`src/rtl/frame_update_scheduler.sv`:
```
// Sequences per-frame object updates during vertical blanking: one strobe per enabled
// slot in fixed order, waiting on each slot's done with a bounded timeout.
`timescale 1ns/1ps
module frame_update_scheduler #(
    parameter int N_SLOTS = 2,
    parameter int TIMEOUT = 1023,
    parameter int TW      = 10
) (
    input  logic               clck,
    input  logic               reset,
    input  logic               activeLine,
    input  logic [N_SLOTS-1:0] enable,
    input  logic [N_SLOTS-1:0] done,
    input  logic               clear_status,
    output logic [N_SLOTS-1:0] update,
    output logic               busy,
    output logic               frame_done,
    output logic [7:0]         frame_count,
    output logic               overrun,
    output logic [N_SLOTS-1:0] timeout_err
);

    localparam int SW = $clog2(N_SLOTS + 1);
    localparam logic [SW-1:0] END_SLOT  = SW'(N_SLOTS);
    localparam logic [SW-1:0] SLOT_ONE  = SW'(1);
    localparam logic [TW-1:0] TIMER_MAX = TW'(TIMEOUT);
    localparam logic [TW-1:0] TIMER_ONE = TW'(1);

    typedef enum logic [1:0] {
        IDLE   = 2'd0,
        SCAN   = 2'd1,
        STROBE = 2'd2,
        WAIT   = 2'd3
    } state_t;

    // One-hot select of the current slot; all-zero once the slot index passes the last slot.
    function automatic logic [N_SLOTS-1:0] slot_sel(input logic [SW-1:0] s);
        slot_sel = N_SLOTS'(1) << s;
    endfunction

    state_t               state_q, state_d;
    logic [SW-1:0]        slot_q, slot_d;
    logic [TW-1:0]        timer_q, timer_d;
    logic                 act_q, act_d;
    logic [N_SLOTS-1:0]   update_q, update_d;
    logic                 busy_q, busy_d;
    logic                 frame_done_q, frame_done_d;
    logic [7:0]           frame_count_q, frame_count_d;
    logic                 overrun_q, overrun_d;
    logic [N_SLOTS-1:0]   timeout_err_q, timeout_err_d;

    logic                 blank_start_s;
    logic [N_SLOTS-1:0]   sel_s;
    logic                 abort_s;
    logic [N_SLOTS-1:0]   to_set_s;

    assign blank_start_s = act_q & ~activeLine;
    assign sel_s         = slot_sel(slot_q);

    // Next-state and output computation for the sequencer.
    always_comb begin
        state_d       = state_q;
        slot_d        = slot_q;
        timer_d       = timer_q;
        act_d         = activeLine;
        update_d      = {N_SLOTS{1'b0}};
        frame_done_d  = 1'b0;
        frame_count_d = frame_count_q;
        abort_s       = 1'b0;
        to_set_s      = {N_SLOTS{1'b0}};

        case (state_q)
            IDLE: begin
                if (blank_start_s) begin
                    frame_count_d = frame_count_q + 8'd1;
                    slot_d        = {SW{1'b0}};
                    state_d       = SCAN;
                end else begin
                    state_d = IDLE;
                end
            end
            SCAN: begin
                if (activeLine) begin
                    abort_s = 1'b1;
                    state_d = IDLE;
                end else if (slot_q == END_SLOT) begin
                    frame_done_d = 1'b1;
                    state_d      = IDLE;
                end else if (|(enable & sel_s)) begin
                    update_d = sel_s;
                    state_d  = STROBE;
                end else begin
                    slot_d  = slot_q + SLOT_ONE;
                    state_d = SCAN;
                end
            end
            STROBE: begin
                timer_d = {TW{1'b0}};
                if (activeLine) begin
                    abort_s = 1'b1;
                    state_d = IDLE;
                end else begin
                    state_d = WAIT;
                end
            end
            WAIT: begin
                // Abort outranks both done and timeout on the same edge.
                if (activeLine) begin
                    abort_s = 1'b1;
                    state_d = IDLE;
                end else if (|(done & sel_s)) begin
                    slot_d  = slot_q + SLOT_ONE;
                    state_d = SCAN;
                end else if (timer_q == TIMER_MAX) begin
                    to_set_s = sel_s;
                    slot_d   = slot_q + SLOT_ONE;
                    state_d  = SCAN;
                end else begin
                    timer_d = timer_q + TIMER_ONE;
                    state_d = WAIT;
                end
            end
            default: begin
                state_d = IDLE;
                slot_d  = {SW{1'b0}};
                timer_d = {TW{1'b0}};
            end
        endcase

        busy_d = (state_d != IDLE);

        // Set events win over a concurrent clear.
        if (clear_status) begin
            overrun_d     = abort_s;
            timeout_err_d = to_set_s;
        end else begin
            overrun_d     = overrun_q | abort_s;
            timeout_err_d = timeout_err_q | to_set_s;
        end
    end

    // State and registered outputs; act_q resets high so no blank start is seen straight out of reset.
    always_ff @(posedge clck or posedge reset) begin
        if (reset) begin
            state_q       <= IDLE;
            slot_q        <= {SW{1'b0}};
            timer_q       <= {TW{1'b0}};
            act_q         <= 1'b1;
            update_q      <= {N_SLOTS{1'b0}};
            busy_q        <= 1'b0;
            frame_done_q  <= 1'b0;
            frame_count_q <= 8'd0;
            overrun_q     <= 1'b0;
            timeout_err_q <= {N_SLOTS{1'b0}};
        end else begin
            state_q       <= state_d;
            slot_q        <= slot_d;
            timer_q       <= timer_d;
            act_q         <= act_d;
            update_q      <= update_d;
            busy_q        <= busy_d;
            frame_done_q  <= frame_done_d;
            frame_count_q <= frame_count_d;
            overrun_q     <= overrun_d;
            timeout_err_q <= timeout_err_d;
        end
    end

    assign update      = update_q;
    assign busy        = busy_q;
    assign frame_done  = frame_done_q;
    assign frame_count = frame_count_q;
    assign overrun     = overrun_q;
    assign timeout_err = timeout_err_q;

endmodule

```
`config.mk`:
```
export PLATFORM = ihp-sg13g2
export DESIGN_NAME = frame_update_scheduler
export DESIGN_NICKNAME = d
export VERILOG_FILES = /design/src/rtl/frame_update_scheduler.sv
export SDC_FILE = /design/constraint.sdc
export NUM_CORES = 1
export LEC_CHECK = 0
export BUFFER_PORTS_ARGS = -buffer_cell sg13g2_buf_4
export CORE_UTILIZATION = 50
export CTS_BUF_LIST = sg13g2_buf_4 sg13g2_buf_8 sg13g2_buf_16
export CTS_CLUSTER_SIZE = 5
export DETAILED_ROUTE_END_ITERATION = 6
export PLACE_DENSITY = 0.74
export SYNTH_ARGS = -nofsm -noshare
export SYNTH_HDL_FRONTEND = slang
export SYNTH_SLANG_ARGS = --single-unit
```
`constraint.sdc`:
```
create_clock -name clck -period 2.55 [get_ports clck]
set_input_delay 0.1275 -clock clck [delete_from_list [all_inputs] [get_ports clck]]
set_output_delay 0.1275 -clock clck [all_outputs]
set_load 0.02 [all_outputs]
```
After elaboration in Yosys (flattened, before gate mapping). Cells that the tools add are included.

Add/sub/neg operators: 3. Equality and inequality tests: 13. Shift-type cells: 1. Mux-type cells: 36. Bitwise gates (word level): 6. Reductions and logical operators: 10.

Operators by type and width (number): $mux 2 (23); $mux 10 (3); $pmux 10 s2 (1); $ne 2x2->1 const B (7); $add 10x1->10 const B (1); $eq 10x10->1 const B (1); $add 8x1->8 const B (1); $pmux 2 s4 (1); $mux 1 (7); $reduce_and 7->1 (1); $eq 2x2->1 const B (3); $pmux 2 s3 (1); $and 2x2->2 (2); $reduce_and 4->1 (1); $reduce_bool 2->1 (2); $reduce_or 2->1 (2); $ne 3x3->1 const B (1); $reduce_bool 3->1 (1); $reduce_or 3->1 (1); $add 2x1->2 const B (1); $eq 2x1->1 const B (1); $logic_not 2->1 (1); $or 2x2->2 (1); $reduce_and 2->1 (1); 4 further kinds (4).

Flip-flop bits (word level): 30. Output and inout port bits: 15. Logic and storage cells: 79.

Longest topological paths before layout. Gate-level depths: netlist of run 1.

Depth in word-level cells: 8. Mapped depth: 5. Mapped depth without buffers: 5.

Worst setup path after synthesis of run 1. OpenSTA, ideal clock, no wires.

Path kind: register -> register. Start: register state_q[1]. End: register frame_count_q[7], in the netlist frame_count[7]. Data arrival time: 995 ps. Required time: 2426 ps. Path slack: 1431 ps. Cell stages (with the launch flop): 6. Buffers on the path: 0. Clock period less this slack: 1119 ps. Path through: dfrbpq_1 -> nor4_2 -> nand4_1 -> nor2_2 -> nand4_1 -> xnor2_1.

Longest elaborated chain between the ends: 2.

RTL lines: from (decl) (RTL line 41) `state_t state_q, state_d;`; from (signal assigned) (RTL line 156) `state_q <= state_d;`; $logic_not 2->1 (RTL line 72) `case (state_q)`; $reduce_and 2->1 (no source line); to (signal assigned) (RTL line 163) `frame_count_q <= frame_count_d;`; to (decl) (RTL line 48) `logic [7:0] frame_count_q, frame_count_d;`.

Every way passes these cells. A chain may end at the register's enable or synchronous reset.

Worst setup path after layout of run 1.
Start: register state_q[0]. End: register frame_count_q[7], in the netlist frame_count[7].

The elaborated chain is that of the path after synthesis.

==> results of run 1 <==
## metal layers
layer / routed length, microns / vias up / track usage, %
Metal2: 2510 / 600 / 16.8
Metal3: 2090 / 52 / 9.03
Metal4: 254 / 0 / 0.565
Metal1: - / 670 / -
Metal5: 0 / - / 0
## worst min-delay path by stage
stage                     depth (start not counted)            from             end  slack, ps
final                                             2    clear_status         overrun         80
after CTS                                         2    clear_status         overrun         70
after global routing                              2    clear_status         overrun         60
after floorplan                                   1    clear_status         overrun        210
after detailed placement                          1  frame_count[7]  frame_count[7]        280
after global placement                            1  frame_count[7]  frame_count[7]        270
## state kept, by name, indices dropped and copies added, names as in the netlist
signal	count
act_q	1
update	2
timer_q	10
timeout_err	2
slot_q	2
frame_count	8
frame_done	1
state_q	2
busy	1
overrun	1
## layout make-up
| cell class | count | area [sq um] | area share, % |
|---|---|---|---|
| repair buffers | 31 | 385 | 11.8 |
| multi-input cells | 121 | 1210 | 37.0 |
| clock buffers | 9 | 131 | 4.01 |
| inverters | 10 | 54.4 | 1.67 |
| flip-flops and latches | 30 | 1470 | 45.1 |
| clock inverters | 2 | 10.9 | 0.334 |
## metrics by stage
step                      total power [uW]  hold WS, ps  instances
after floorplan                       1050          209        164
final                                 1410         78.2        203
after detailed placement              1180          278        192
after global placement                1170          274        192
after global routing                  1490         61.9        203
after CTS                             1420         69.2        203
## layout by cell type (no fill, tap or decap), types with 3 or more instances in the layout
cell type | Yosys | layout
buf_4 | 0 | 31
dfrbpq_1 | 30 | 30
nand2_1 | 19 | 19
nand3_1 | 15 | 15
o21ai_1 | 13 | 13
inv_1 | 10 | 12
nor2_1 | 10 | 10
buf_1 | 3 | 9
and2_1 | 8 | 8
nand2b_1 | 7 | 7
nand4_1 | 6 | 6
xnor2_1 | 6 | 6
a21o_1 | 5 | 5
a21oi_1 | 5 | 5
nor4_1 | 5 | 5
nor2b_1 | 3 | 3
mux2_1 | 3 | 3
## worst register-to-register path: stages (launching register included)
cell and delay [ps]:
dfrbpq_1 230, nor4_2 270, nand4_1 250, nor2_2 140
nand4_1 150, xnor2_1 110
## power by group
group	switching (uW)	internal, uW
combinational	175	139
sequential	75.9	783
clock	109	131
## cell families after synthesis
| family | Yosys count |
|---|---|
| xor gates and xnor gates | 8 |
| AOI/OAI and AO/OA | 26 |
| and+or+nand+nor | 84 |
| muxes | 3 |
| DFF | 30 |
| buffers and inverters | 13 |
==> flow_metrics.py, run 1 <==
metrics = {
    "run_status": {
        "status": "completed",
    },
    "worst_setup_path": {
        "reg2regPathDepth": 5,
        "critPathMaxFanout": 7,
        "cp_data_required_time_ps": 2650,
        "critPathBufInv": 0,
        "crit-reg2reg-launch": "state_q[0]",
        "cp_top_family": "simple AND/OR/NAND/NOR gates",
        "crit_chain": "nor4_2 > nand4_1 > nor2_2 > nand4_1 > xnor2_1",
        "crit_cells": 5,
        "crit_path_end_kind": "flop",
        "r2r-end": "frame_count[7]",
        "slowest_stage": "nor4_2",
        "startpoint_type": "flop",
        "cp_slowest_stage_delay_ps": 270,
        "worstSetupPathType": "flop to flop",
        "worstSetupEndpoint": "frame_count[7]",
        "cp-startpoint": "state_q[0]",
        "critical_path_arrival_ps": 1380,
        "cp_common_cell": "nand4_1",
        "regToRegSetupSlack_ps": 1270,
    },
    "detailed_routing": {
        "vias": 1322,
        "finalWirelength_mm": 4.86,
        "dr.pass1.iters": 4,
        "drtIter0Drc": 137,
        "routedWlPerCell_microns": 23.9,
        "drt-vias-per-instance": 6.51,
        "route.detailed.drc": 0,
        "postRouteAntennaNets": 0,
    },
    "global_route": {
        "grt_pass1_wl_mm": 8.13,
        "grt_pass1_vias": 1318,
        "grt-ovfl-total": 0,
        "antenna_found_initial": 0,
        "grt_max_degree": 9,
        "track_usage_pct": 6.32,
    },
    "timing": {
        "clock.fmax_mhz": 783,
        "rsz0062_at_grt": "false",
        "setup_viol": 0,
        "finalCriticalPeriod_ps": 1280,
        "period_share_pct": 50.1,
        "tns_ps": 0,
        "hold_viol": 0,
        "worstMarginPinSlew_ps": 247,
        "maxSlewHeadroom_pct": 90.1,
        "slew_viol_final": 0,
        "fin_ws_ps": 1270,
        "drv_fanout": 0,
        "fin_skew_ps": 4.68,
    },
    "cts": {
        "clock_latency_ps": 220,
        "clock-sinks": 30,
        "numCtsBuffers": 9,
        "clk_pin_slew_worst_paths_ps": 40,
        "cts_max_level": 3,
        "cts_tree": "built",
        "cts_setup_buffers": 0,
        "hold_buffers": 0,
        "root_buffer": "buf_4",
        "clock_path_buffers": 2,
        "cts_resized": 0,
    },
    "synthesis": {
        "synth_xor_xnor_area_share_pct": 4.22,
        "synth_area_leader_cell": "dfrbpq_1",
        "synthSimpleGateAreaFrac_pct": 28.0,
        "muxShareOfSynthArea_pct": 1.98,
        "synth_compound_area_share_pct": 9.69,
        "syn_nets": 172,
        "yosys_warnings": 1,
        "post-synth-top-count-cell": "dfrbpq_1",
        "synthCells": 164,
        "synthTopCellsByArea": "dfrbpq_1 (53%), nand2_1 (5.0%), nand3_1 (4.9%), o21ai_1 (4.3%), xnor2_1 (3.2%)",
        "synth_ff_type": "dfrbpq_1",
        "synth.cells.most_frequent": "dfrbpq_1 (30), nand2_1 (19), nand3_1 (15), o21ai_1 (13)",
        "synth_comb_area_leader": "simple AND/OR/NAND/NOR gates",
        "seq_area_frac_synth_pct": 53.4,
        "synthesis.area_sq_mm": 0.00275,
        "syn_avg_cell_area_sq_um": 16.8,
        "synth_top_area_share_pct": 53.4,
        "ys_ff_latch": 30,
        "synthDistinctLibCells": 26,
    },
    "layout": {
        "fillerInstances": 280,
        "fin_nets": 211,
        "n_antenna_cell": 0,
        "drive_gt1_share_pct": 16.7,
        "final_core_util_pct": 61.3,
        "syn_to_final_growth_pct": 18.3,
        "fin_area_sq_mm": 0.00326,
    },
    "die": {
        "die_y_microns": 109,
        "num_io_pins": 23,
        "taps": 0,
        "rows": 19,
        "start_util_pct": 51.8,
        "die_w_microns": 109,
        "die_area_sq_mm": 0.0119,
        "core_area_sq_mm": 0.00531,
    },
    "power": {
        "power_density_mw_per_mm2": 434,
        "ir_drop_uv": 2990,
        "p_leak_uw": 0.145,
    },
    "worst_hold_path": {
        "hp-class": "input port to flop",
    },
    "placed_design": {
        "dpl_cell_area_sq_mm": 0.00312,
        "port_buffers": 22,
        "dp_hpwl_mm": 3.73,
        "finalWeightedCongestion": 0.470,
        "dp_slack_ps": 1290,
    },
    "run": {
        "cap_violations": 0,
    },
}
No activity file was read; power rests on OpenSTA's default activity.
==> inputs of run 2 (changes only) <==
- ABC_AREA: default -> 1
- clock period: 2.55 -> 1.3 ns (I/O delays scaled with it)
==> run 2 against run 1 <==
  * The flow now finishes with violations (negative setup slack)
  * Critical path depth increased by 9
  * Final cell count increased by 18%
  * Largest cell class unchanged
  * Global-route usage decreased by 0.33 points
  * Highest routed layer unchanged
==> flow_metrics.py, run 2 <==
metrics = {
    "detailed_routing": {
        "drtIter0Drc": 107,
        "drt-vias-per-instance": 5.63,
        "routedWlPerCell_microns": 20.8,
        "metal2_length_mm": 2.83,
        "route.detailed.drc": 0,
        "dr.pass1.iters": 4,
        "routed-wl-metal3_mm": 1.96,
        "postRouteAntennaNets": 0,
        "finalWirelength_mm": 4.99,
        "metal4WireLength_microns": 198,
        "vias": 1351,
    },
    "layout": {
        "n_antenna_cell": 0,
        "fin_nets": 248,
        "final_common_cell": "buf_4",
        "top_register": "timer_q",
        "largest_reg_flops": 10,
        "syn_to_final_growth_pct": 26.6,
        "instances_no_fill": 240,
        "drive_gt1_share_pct": 24.2,
        "final_cell_mix": "buf_4 (32), buf_1 (28), nand2_1 (27), inv_1 (26), dfrbpq_1 (26)",
    },
    "synthesis": {
        "yosys_warnings": 1,
        "synthesis.area_sq_mm": 0.00274,
        "syn_avg_cell_area_sq_um": 15.4,
        "syn_nets": 186,
        "seq_area_frac_synth_pct": 53.7,
        "synth_ff_type": "dfrbpq_1",
        "synth_area_leader_cell": "dfrbpq_1",
        "synthCells": 178,
        "synth_top_area_share_pct": 53.7,
        "post-synth-top-count-cell": "nand2_1",
        "synth.cells.most_frequent": "nand2_1 (34), dfrbpq_1 (30), inv_1 (25), nor2_1 (20), nor3_1 (11)",
        "synthTopCellsByArea": "dfrbpq_1 (54%), nand2_1 (9.0%), nor2_1 (5.3%), inv_1 (5.0%), nor3_1 (3.6%)",
        "synthDistinctLibCells": 23,
        "ys_ff_latch": 30,
    },
    "placed_design": {
        "dp_slack_ps": -12.0,
        "finalWeightedCongestion": 0.490,
        "port_buffers": 22,
        "post-place-cells": 211,
        "dp_hpwl_mm": 3.66,
    },
    "cts": {
        "cts_tree": "built",
        "numCtsBuffers": 9,
        "clk_pin_slew_worst_paths_ps": 40,
        "root_buffer": "buf_4",
        "clock_latency_ps": 220,
        "cts_max_level": 3,
        "clock_path_buffers": 2,
        "clock-sinks": 30,
    },
    "timing": {
        "hold_viol": 0,
        "setup_viol": 2,
        "fin_ws_ps": -10.7,
        "period_share_pct": 101,
        "finalCriticalPeriod_ps": 1310,
        "fin_skew_ps": 6.13,
        "worstMarginPinSlew_ps": 254,
        "drv_fanout": 0,
        "slew_viol_final": 0,
        "clock.fmax_mhz": 763,
        "maxSlewHeadroom_pct": 89.9,
        "rsz0062_at_grt": "true",
    },
    "global_route": {
        "grt_max_degree": 9,
        "grt-ovfl-total": 0,
        "antenna_found_initial": 0,
        "track_usage_pct": 5.99,
        "grt_pass1_wl_mm": 8.09,
        "grt_pass1_vias": 1401,
    },
    "die": {
        "num_io_pins": 23,
        "die_y_microns": 109,
        "die_area_sq_mm": 0.0119,
        "start_util_pct": 51.9,
        "core_area_sq_mm": 0.00527,
        "taps": 0,
        "die_w_microns": 109,
        "rows": 19,
    },
    "worst_setup_path": {
        "cp_data_required_time_ps": 1400,
        "slowest_stage": "dfrbpq_2",
        "reg2regPathDepth": 14,
        "regToRegSetupSlack_ps": -10,
        "worstSetupPathType": "flop to flop",
        "r2r-end": "timer_q[2]",
        "cp_slowest_stage_delay_ps": 190,
        "critPathBufInv": 9,
        "startpoint_type": "flop",
        "crit-reg2reg-launch": "timer_q[0]",
        "critical_path_arrival_ps": 1410,
        "cp_common_cell": "buf_1",
        "crit_path_end_kind": "flop",
        "cp_top_family": "buffers and inverters",
        "crit_chain": "nand2_2 > buf_1 > buf_1 > buf_1 > buf_1 > buf_1 > buf_1 > buf_1 > buf_1 > inv_1 > nor2_1 > nor3_1 > nand4_1 > nand2_1",
        "critPathMaxFanout": 3,
    },
    "power": {
        "power_density_mw_per_mm2": 792,
        "p_leak_uw": 0.136,
        "power_uw": 2740,
        "ir_drop_uv": 7190,
    },
    "run": {
        "cap_violations": 0,
    },
    "worst_hold_path": {
        "holdCritStartpoint": "activeLine",
        "hp-class": "input port to flop",
        "whs_path_depth": 2,
        "holdPathEnd": "act_q",
    },
    "run_status": {
        "status": "finished, violations left",
        "violations": "negative setup slack",
    },
}
==> run 2: changes by cell type in the layout (fill, tap and decap cells not counted), sizes merged, moves of 7 or more <==
| cell | before | now |
|---|---|---|
| inv | 12 | 27 |
| nand3 | 15 | 8 |
| nand2 | 19 | 41 |
| nor3 | 3 | 14 |
| o21ai | 13 | 3 |
| and2 | 8 | 0 |
| buf | 40 | 63 |
| nor2 | 11 | 20 |
==> run 2: through the flow <==
stage	TNS [ps]	hold slack (ps)	area (sq um)	utilization, %
after global routing	-1660	76.0	3470	65.7
after global placement	0	227	3130	59.4
after detailed placement	-14.9	224	3130	59.4
after CTS	0	2.33	3310	62.7
final	-12.7	72.2	3470	65.7
after floorplan	0	153	2740	-
==> run 2: metal layers <==
layer | global-route usage (%) | share of wire [%] | vias to the layer above
Metal1 | - | - | 719
Metal2 | 16.3 | 57 | 596
Metal3 | 8.56 | 39 | 36
Metal4 | 0.202 | 4.0 | 0
Metal5 | 0 | 0 | -
==> run 2: power breakdown <==
| part | switching, uW | internal [uW] | total (uW) |
|---|---|---|---|
| sequential | 88.5 | 1490 | 1580 |
| combinational | 405 | 289 | 694 |
| clock | 215 | 257 | 472 |
| total | 709 | 2030 | 2740 |
==> run 2: final cells by class <==
class,instances,area [sq um]
Clock inverter,2,10.9
Inverter,25,138
Clock buffer,9,131
Sequential cell,30,1480
Multi-Input combinational cell,118,1110
Timing Repair Buffer,56,597
Fill cell,253,1810
==> run 2: logic make-up (layout without fill, tap and decap cells) <==
logic type,count (synthesis),in the layout,share of synthesized area (%)
and+or+nand+nor,99,99,31.6
DFF,30,30,53.7
buffers and inverters,30,92,6.63
AOI/OAI and AO/OA,13,13,4.90
xor gates and xnor gates,6,6,3.18
==> run 2: timing repair <==
item                                    4_1_cts  5_1_grt
pin swaps                                     3        6
endpoints found under the setup margin        7       18
setup buffers                                 2       14
endpoints found under the hold margin         1        1
resized for setup                             1       14
hold buffers                                  1        1
==> run 2: worst max path at each step <==
| stage | depth (start not counted) | startpoint | endpoint |
|---|---|---|---|
| floorplan | 12 | timer_q[0] | busy |
| global placement | 10 | timer_q[0] | timer_q[0] |
| detailed placement | 10 | timer_q[0] | timer_q[1] |
| CTS | 11 | timer_q[1] | timer_q[1] |
| global route | 11 | timer_q[0] | timer_q[1] |
| finish | 14 | timer_q[0] | timer_q[2] |
==> run 2: worst register-to-register path, stage delays in order (launching register included) <==
cell and delay [ps]:
dfrbpq_2 190, nand2_2 70, buf_1 80, buf_1 80, buf_1 80, buf_1 70, buf_1 60, buf_1 60
buf_1 60, buf_1 60, inv_1 50, nor2_1 40, nor3_1 100, nand4_1 130, nand2_1 60
==> inputs of run 3 (changes only) <==
--- a/config.mk
+++ b/config.mk
@@ -9,2 +9,3 @@
 export BUFFER_PORTS_ARGS = -buffer_cell sg13g2_buf_4
+export CAP_MARGIN = 20
 export CORE_UTILIZATION = 50
==> constraint.sdc (replaced) <==
create_clock -name clck -period 1.3 [get_ports clck]
set_input_delay 0.195 -clock clck [delete_from_list [all_inputs] [get_ports clck]]
set_output_delay 0.195 -clock clck [all_outputs]
set_load 0.02 [all_outputs]
==> run 3 against run 2 <==
  * The run still ends with negative setup slack unresolved
  * First-iteration DRC count shrank 31%
  * Combinational power grew 5.3%
  * Non-clock buffer count shrank 9
  * Utilization is essentially flat
  * Via count grew 0.81%
  * Critical path depth shrank 3
  * Final cell count shrank 3.8%
  * Total power grew 1.5%
  * Global-route usage grew 0.060 points
  * Worst setup slack lost 34 ps
  * Wire length shrank 1.0%
  * Critical path type unchanged
  * Largest cell class unchanged
  * Highest routed layer unchanged
==> flow_metrics.py, run 3 (synthesized netlist as in run 2, its figures left out) <==
metrics = {
    "run_status": {
        "status": "finished, violations left",
        "violations": "negative setup slack",
    },
    "timing": {
        "setup_viol": 16,
        "finalCriticalPeriod_ps": 1340,
        "fin_ws_ps": -44.7,
        "drv_fanout": 0,
        "worstMarginPinSlew_ps": 240,
        "slew_viol_final": 0,
        "maxSlewHeadroom_pct": 90.4,
        "hold_viol": 0,
        "clock.fmax_mhz": 744,
        "fin_skew_ps": 5.32,
        "rsz0062_at_grt": "true",
        "period_share_pct": 103,
    },
    "worst_hold_path": {
        "hp-class": "input port to flop",
    },
    "worst_setup_path": {
        "cp_data_required_time_ps": 1400,
        "startpoint_type": "flop",
        "critical_path_arrival_ps": 1440,
        "crit_chain": "nand2_2 > nor3_2 > nand3_1 > nor3_2 > nand3_1 > nand2_2 > nand2_2 > buf_1 > nand2_2 > nand3_1 > nand2_2",
        "cp_slowest_stage_delay_ps": 190,
        "slowest_stage": "dfrbpq_2",
        "crit_path_end_kind": "flop",
        "worstSetupPathType": "flop to flop",
        "critPathMaxFanout": 4,
        "cp_common_cell": "nand2_2",
    },
    "layout": {
        "syn_to_final_growth_pct": 26.6,
        "instances_no_fill": 231,
        "largest_reg_flops": 10,
        "multi_input_area_sq_mm": 0.00117,
        "fin_nets": 239,
        "n_antenna_cell": 0,
        "drive_gt1_share_pct": 32.0,
        "final_cell_mix": "buf_4 (31), dfrbpq_1 (27), nand2_2 (26), inv_1 (24), buf_1 (20)",
        "final_common_cell": "buf_4",
        "seq_area_sq_mm": 0.00148,
        "fillerInstances": 259,
        "top_register": "timer_q",
    },
    "global_route": {
        "antenna_found_initial": 0,
        "track_usage_pct": 6.05,
        "grt_pass1_vias": 1394,
        "grt-ovfl-total": 0,
        "grt_max_degree": 9,
        "grt_pass1_wl_mm": 8.07,
    },
    "detailed_routing": {
        "finalWirelength_mm": 4.94,
        "dr.max_layer_used": "Metal4",
        "metal2_length_mm": 2.75,
        "dr.pass1.iters": 5,
        "route.detailed.drc": 0,
        "drtIter0Drc": 74,
        "vias": 1362,
        "routedWlPerCell_microns": 21.4,
        "drt-vias-per-instance": 5.90,
        "routed-wl-metal3_mm": 1.97,
        "postRouteAntennaNets": 0,
        "metal4WireLength_microns": 215,
    },
    "run": {
        "cap_violations": 0,
    },
    "placed_design": {
        "post-place-cells": 212,
        "port_buffers": 22,
        "finalWeightedCongestion": 0.491,
        "dp_hpwl_mm": 3.72,
    },
    "cts": {
        "clock-sinks": 30,
        "clock_latency_ps": 220,
        "root_buffer": "buf_4",
        "numCtsBuffers": 9,
        "clk_pin_slew_worst_paths_ps": 40,
        "cts_max_level": 3,
        "cts_tree": "built",
        "clock_path_buffers": 2,
    },
    "power": {
        "p_leak_uw": 0.136,
        "power.internal_uw": 2060,
        "pwr-share-seq_pct": 56.6,
        "switchingPower_uw": 722,
        "p_sw_share_pct": 25.9,
        "p_clk_share_pct": 17.2,
        "power_uw": 2790,
        "power_density_mw_per_mm2": 803,
        "ir_drop_uv": 7010,
        "p_comb_share_pct": 26.2,
    },
    "die": {
        "taps": 0,
        "num_io_pins": 23,
        "start_util_pct": 51.9,
        "core_area_sq_mm": 0.00527,
        "rows": 19,
        "die_area_sq_mm": 0.0119,
        "die_y_microns": 109,
        "die_w_microns": 109,
    },
}
run 3: cell types whose count changed in the layout (fill, tap and decap cells not counted), sizes merged:
cell / change
buf: -7
dlygate4sd3: -2
run 3: per-stage QoR:
stage / cell area (sq um) / setup WS [ps] / hold slack [ps] / TNS, ps / utilization, %
floorplan: 2740 / 43.4 / 277 / 0 / -
global placement: 3160 / 58.3 / 269 / 0 / 59.9
detailed placement: 3160 / -27.9 / 288 / -133 / 59.9
CTS: 3330 / 11.3 / 125 / 0 / 63.1
global route: 3470 / -196 / 119 / -2410 / 65.7
finish: 3470 / -44.7 / 134 / -464 / 65.7
run 3: area by class of cell:
class,count,area share (%)
clock buffers,9,3.77
inverters,25,4.08
clock inverters,2,0.314
flip-flops and latches,30,42.5
multi-input cells,118,33.8
repair buffers,47,15.5
run 3: power groups by stage:
stage	combinational, uW	sequential, uW	clock [uW]
after floorplan	328	1650	0
after global placement	661	1570	0
after detailed placement	677	1590	0
after CTS	684	1570	486
after global routing	806	1590	531
final	731	1580	478
run 3: final timing paths:
kind	cells past startpoint	to	slack [ps]	from
min in group asynchronous	2	update[1]	270	reset
max in group asynchronous	3	timer_q[5]	730	reset
setup reg to reg	11	slot_q[1]	-40	timer_q[0]
hold / removal	3	update[1]	130	enable[1]
hold reg to reg	1	frame_count[7]	290	frame_count[7]
setup / recovery	11	slot_q[1]	-40	timer_q[0]
run 3: timing repair:
item,CTS,global route
setup buffers,3,5
hold buffers,0,0
setup endpoints to repair,8,17
cloned,0,0
gates resized for setup,1,29
pin swaps,2,9
run 3: critical path: cells and delay by family (launching register included):
family,cells,cell delay [ps]
buf+inv,1,80
flops,1,190
simple gates,10,940
run 3: layer usage:
| layer | vias to the layer above | global-route usage, % |
|---|---|---|
| Metal1 | 705 | - |
| Metal2 | 618 | 16.5 |
| Metal3 | 39 | 8.62 |
| Metal4 | 0 | 0.162 |
| Metal5 | - | 0 |
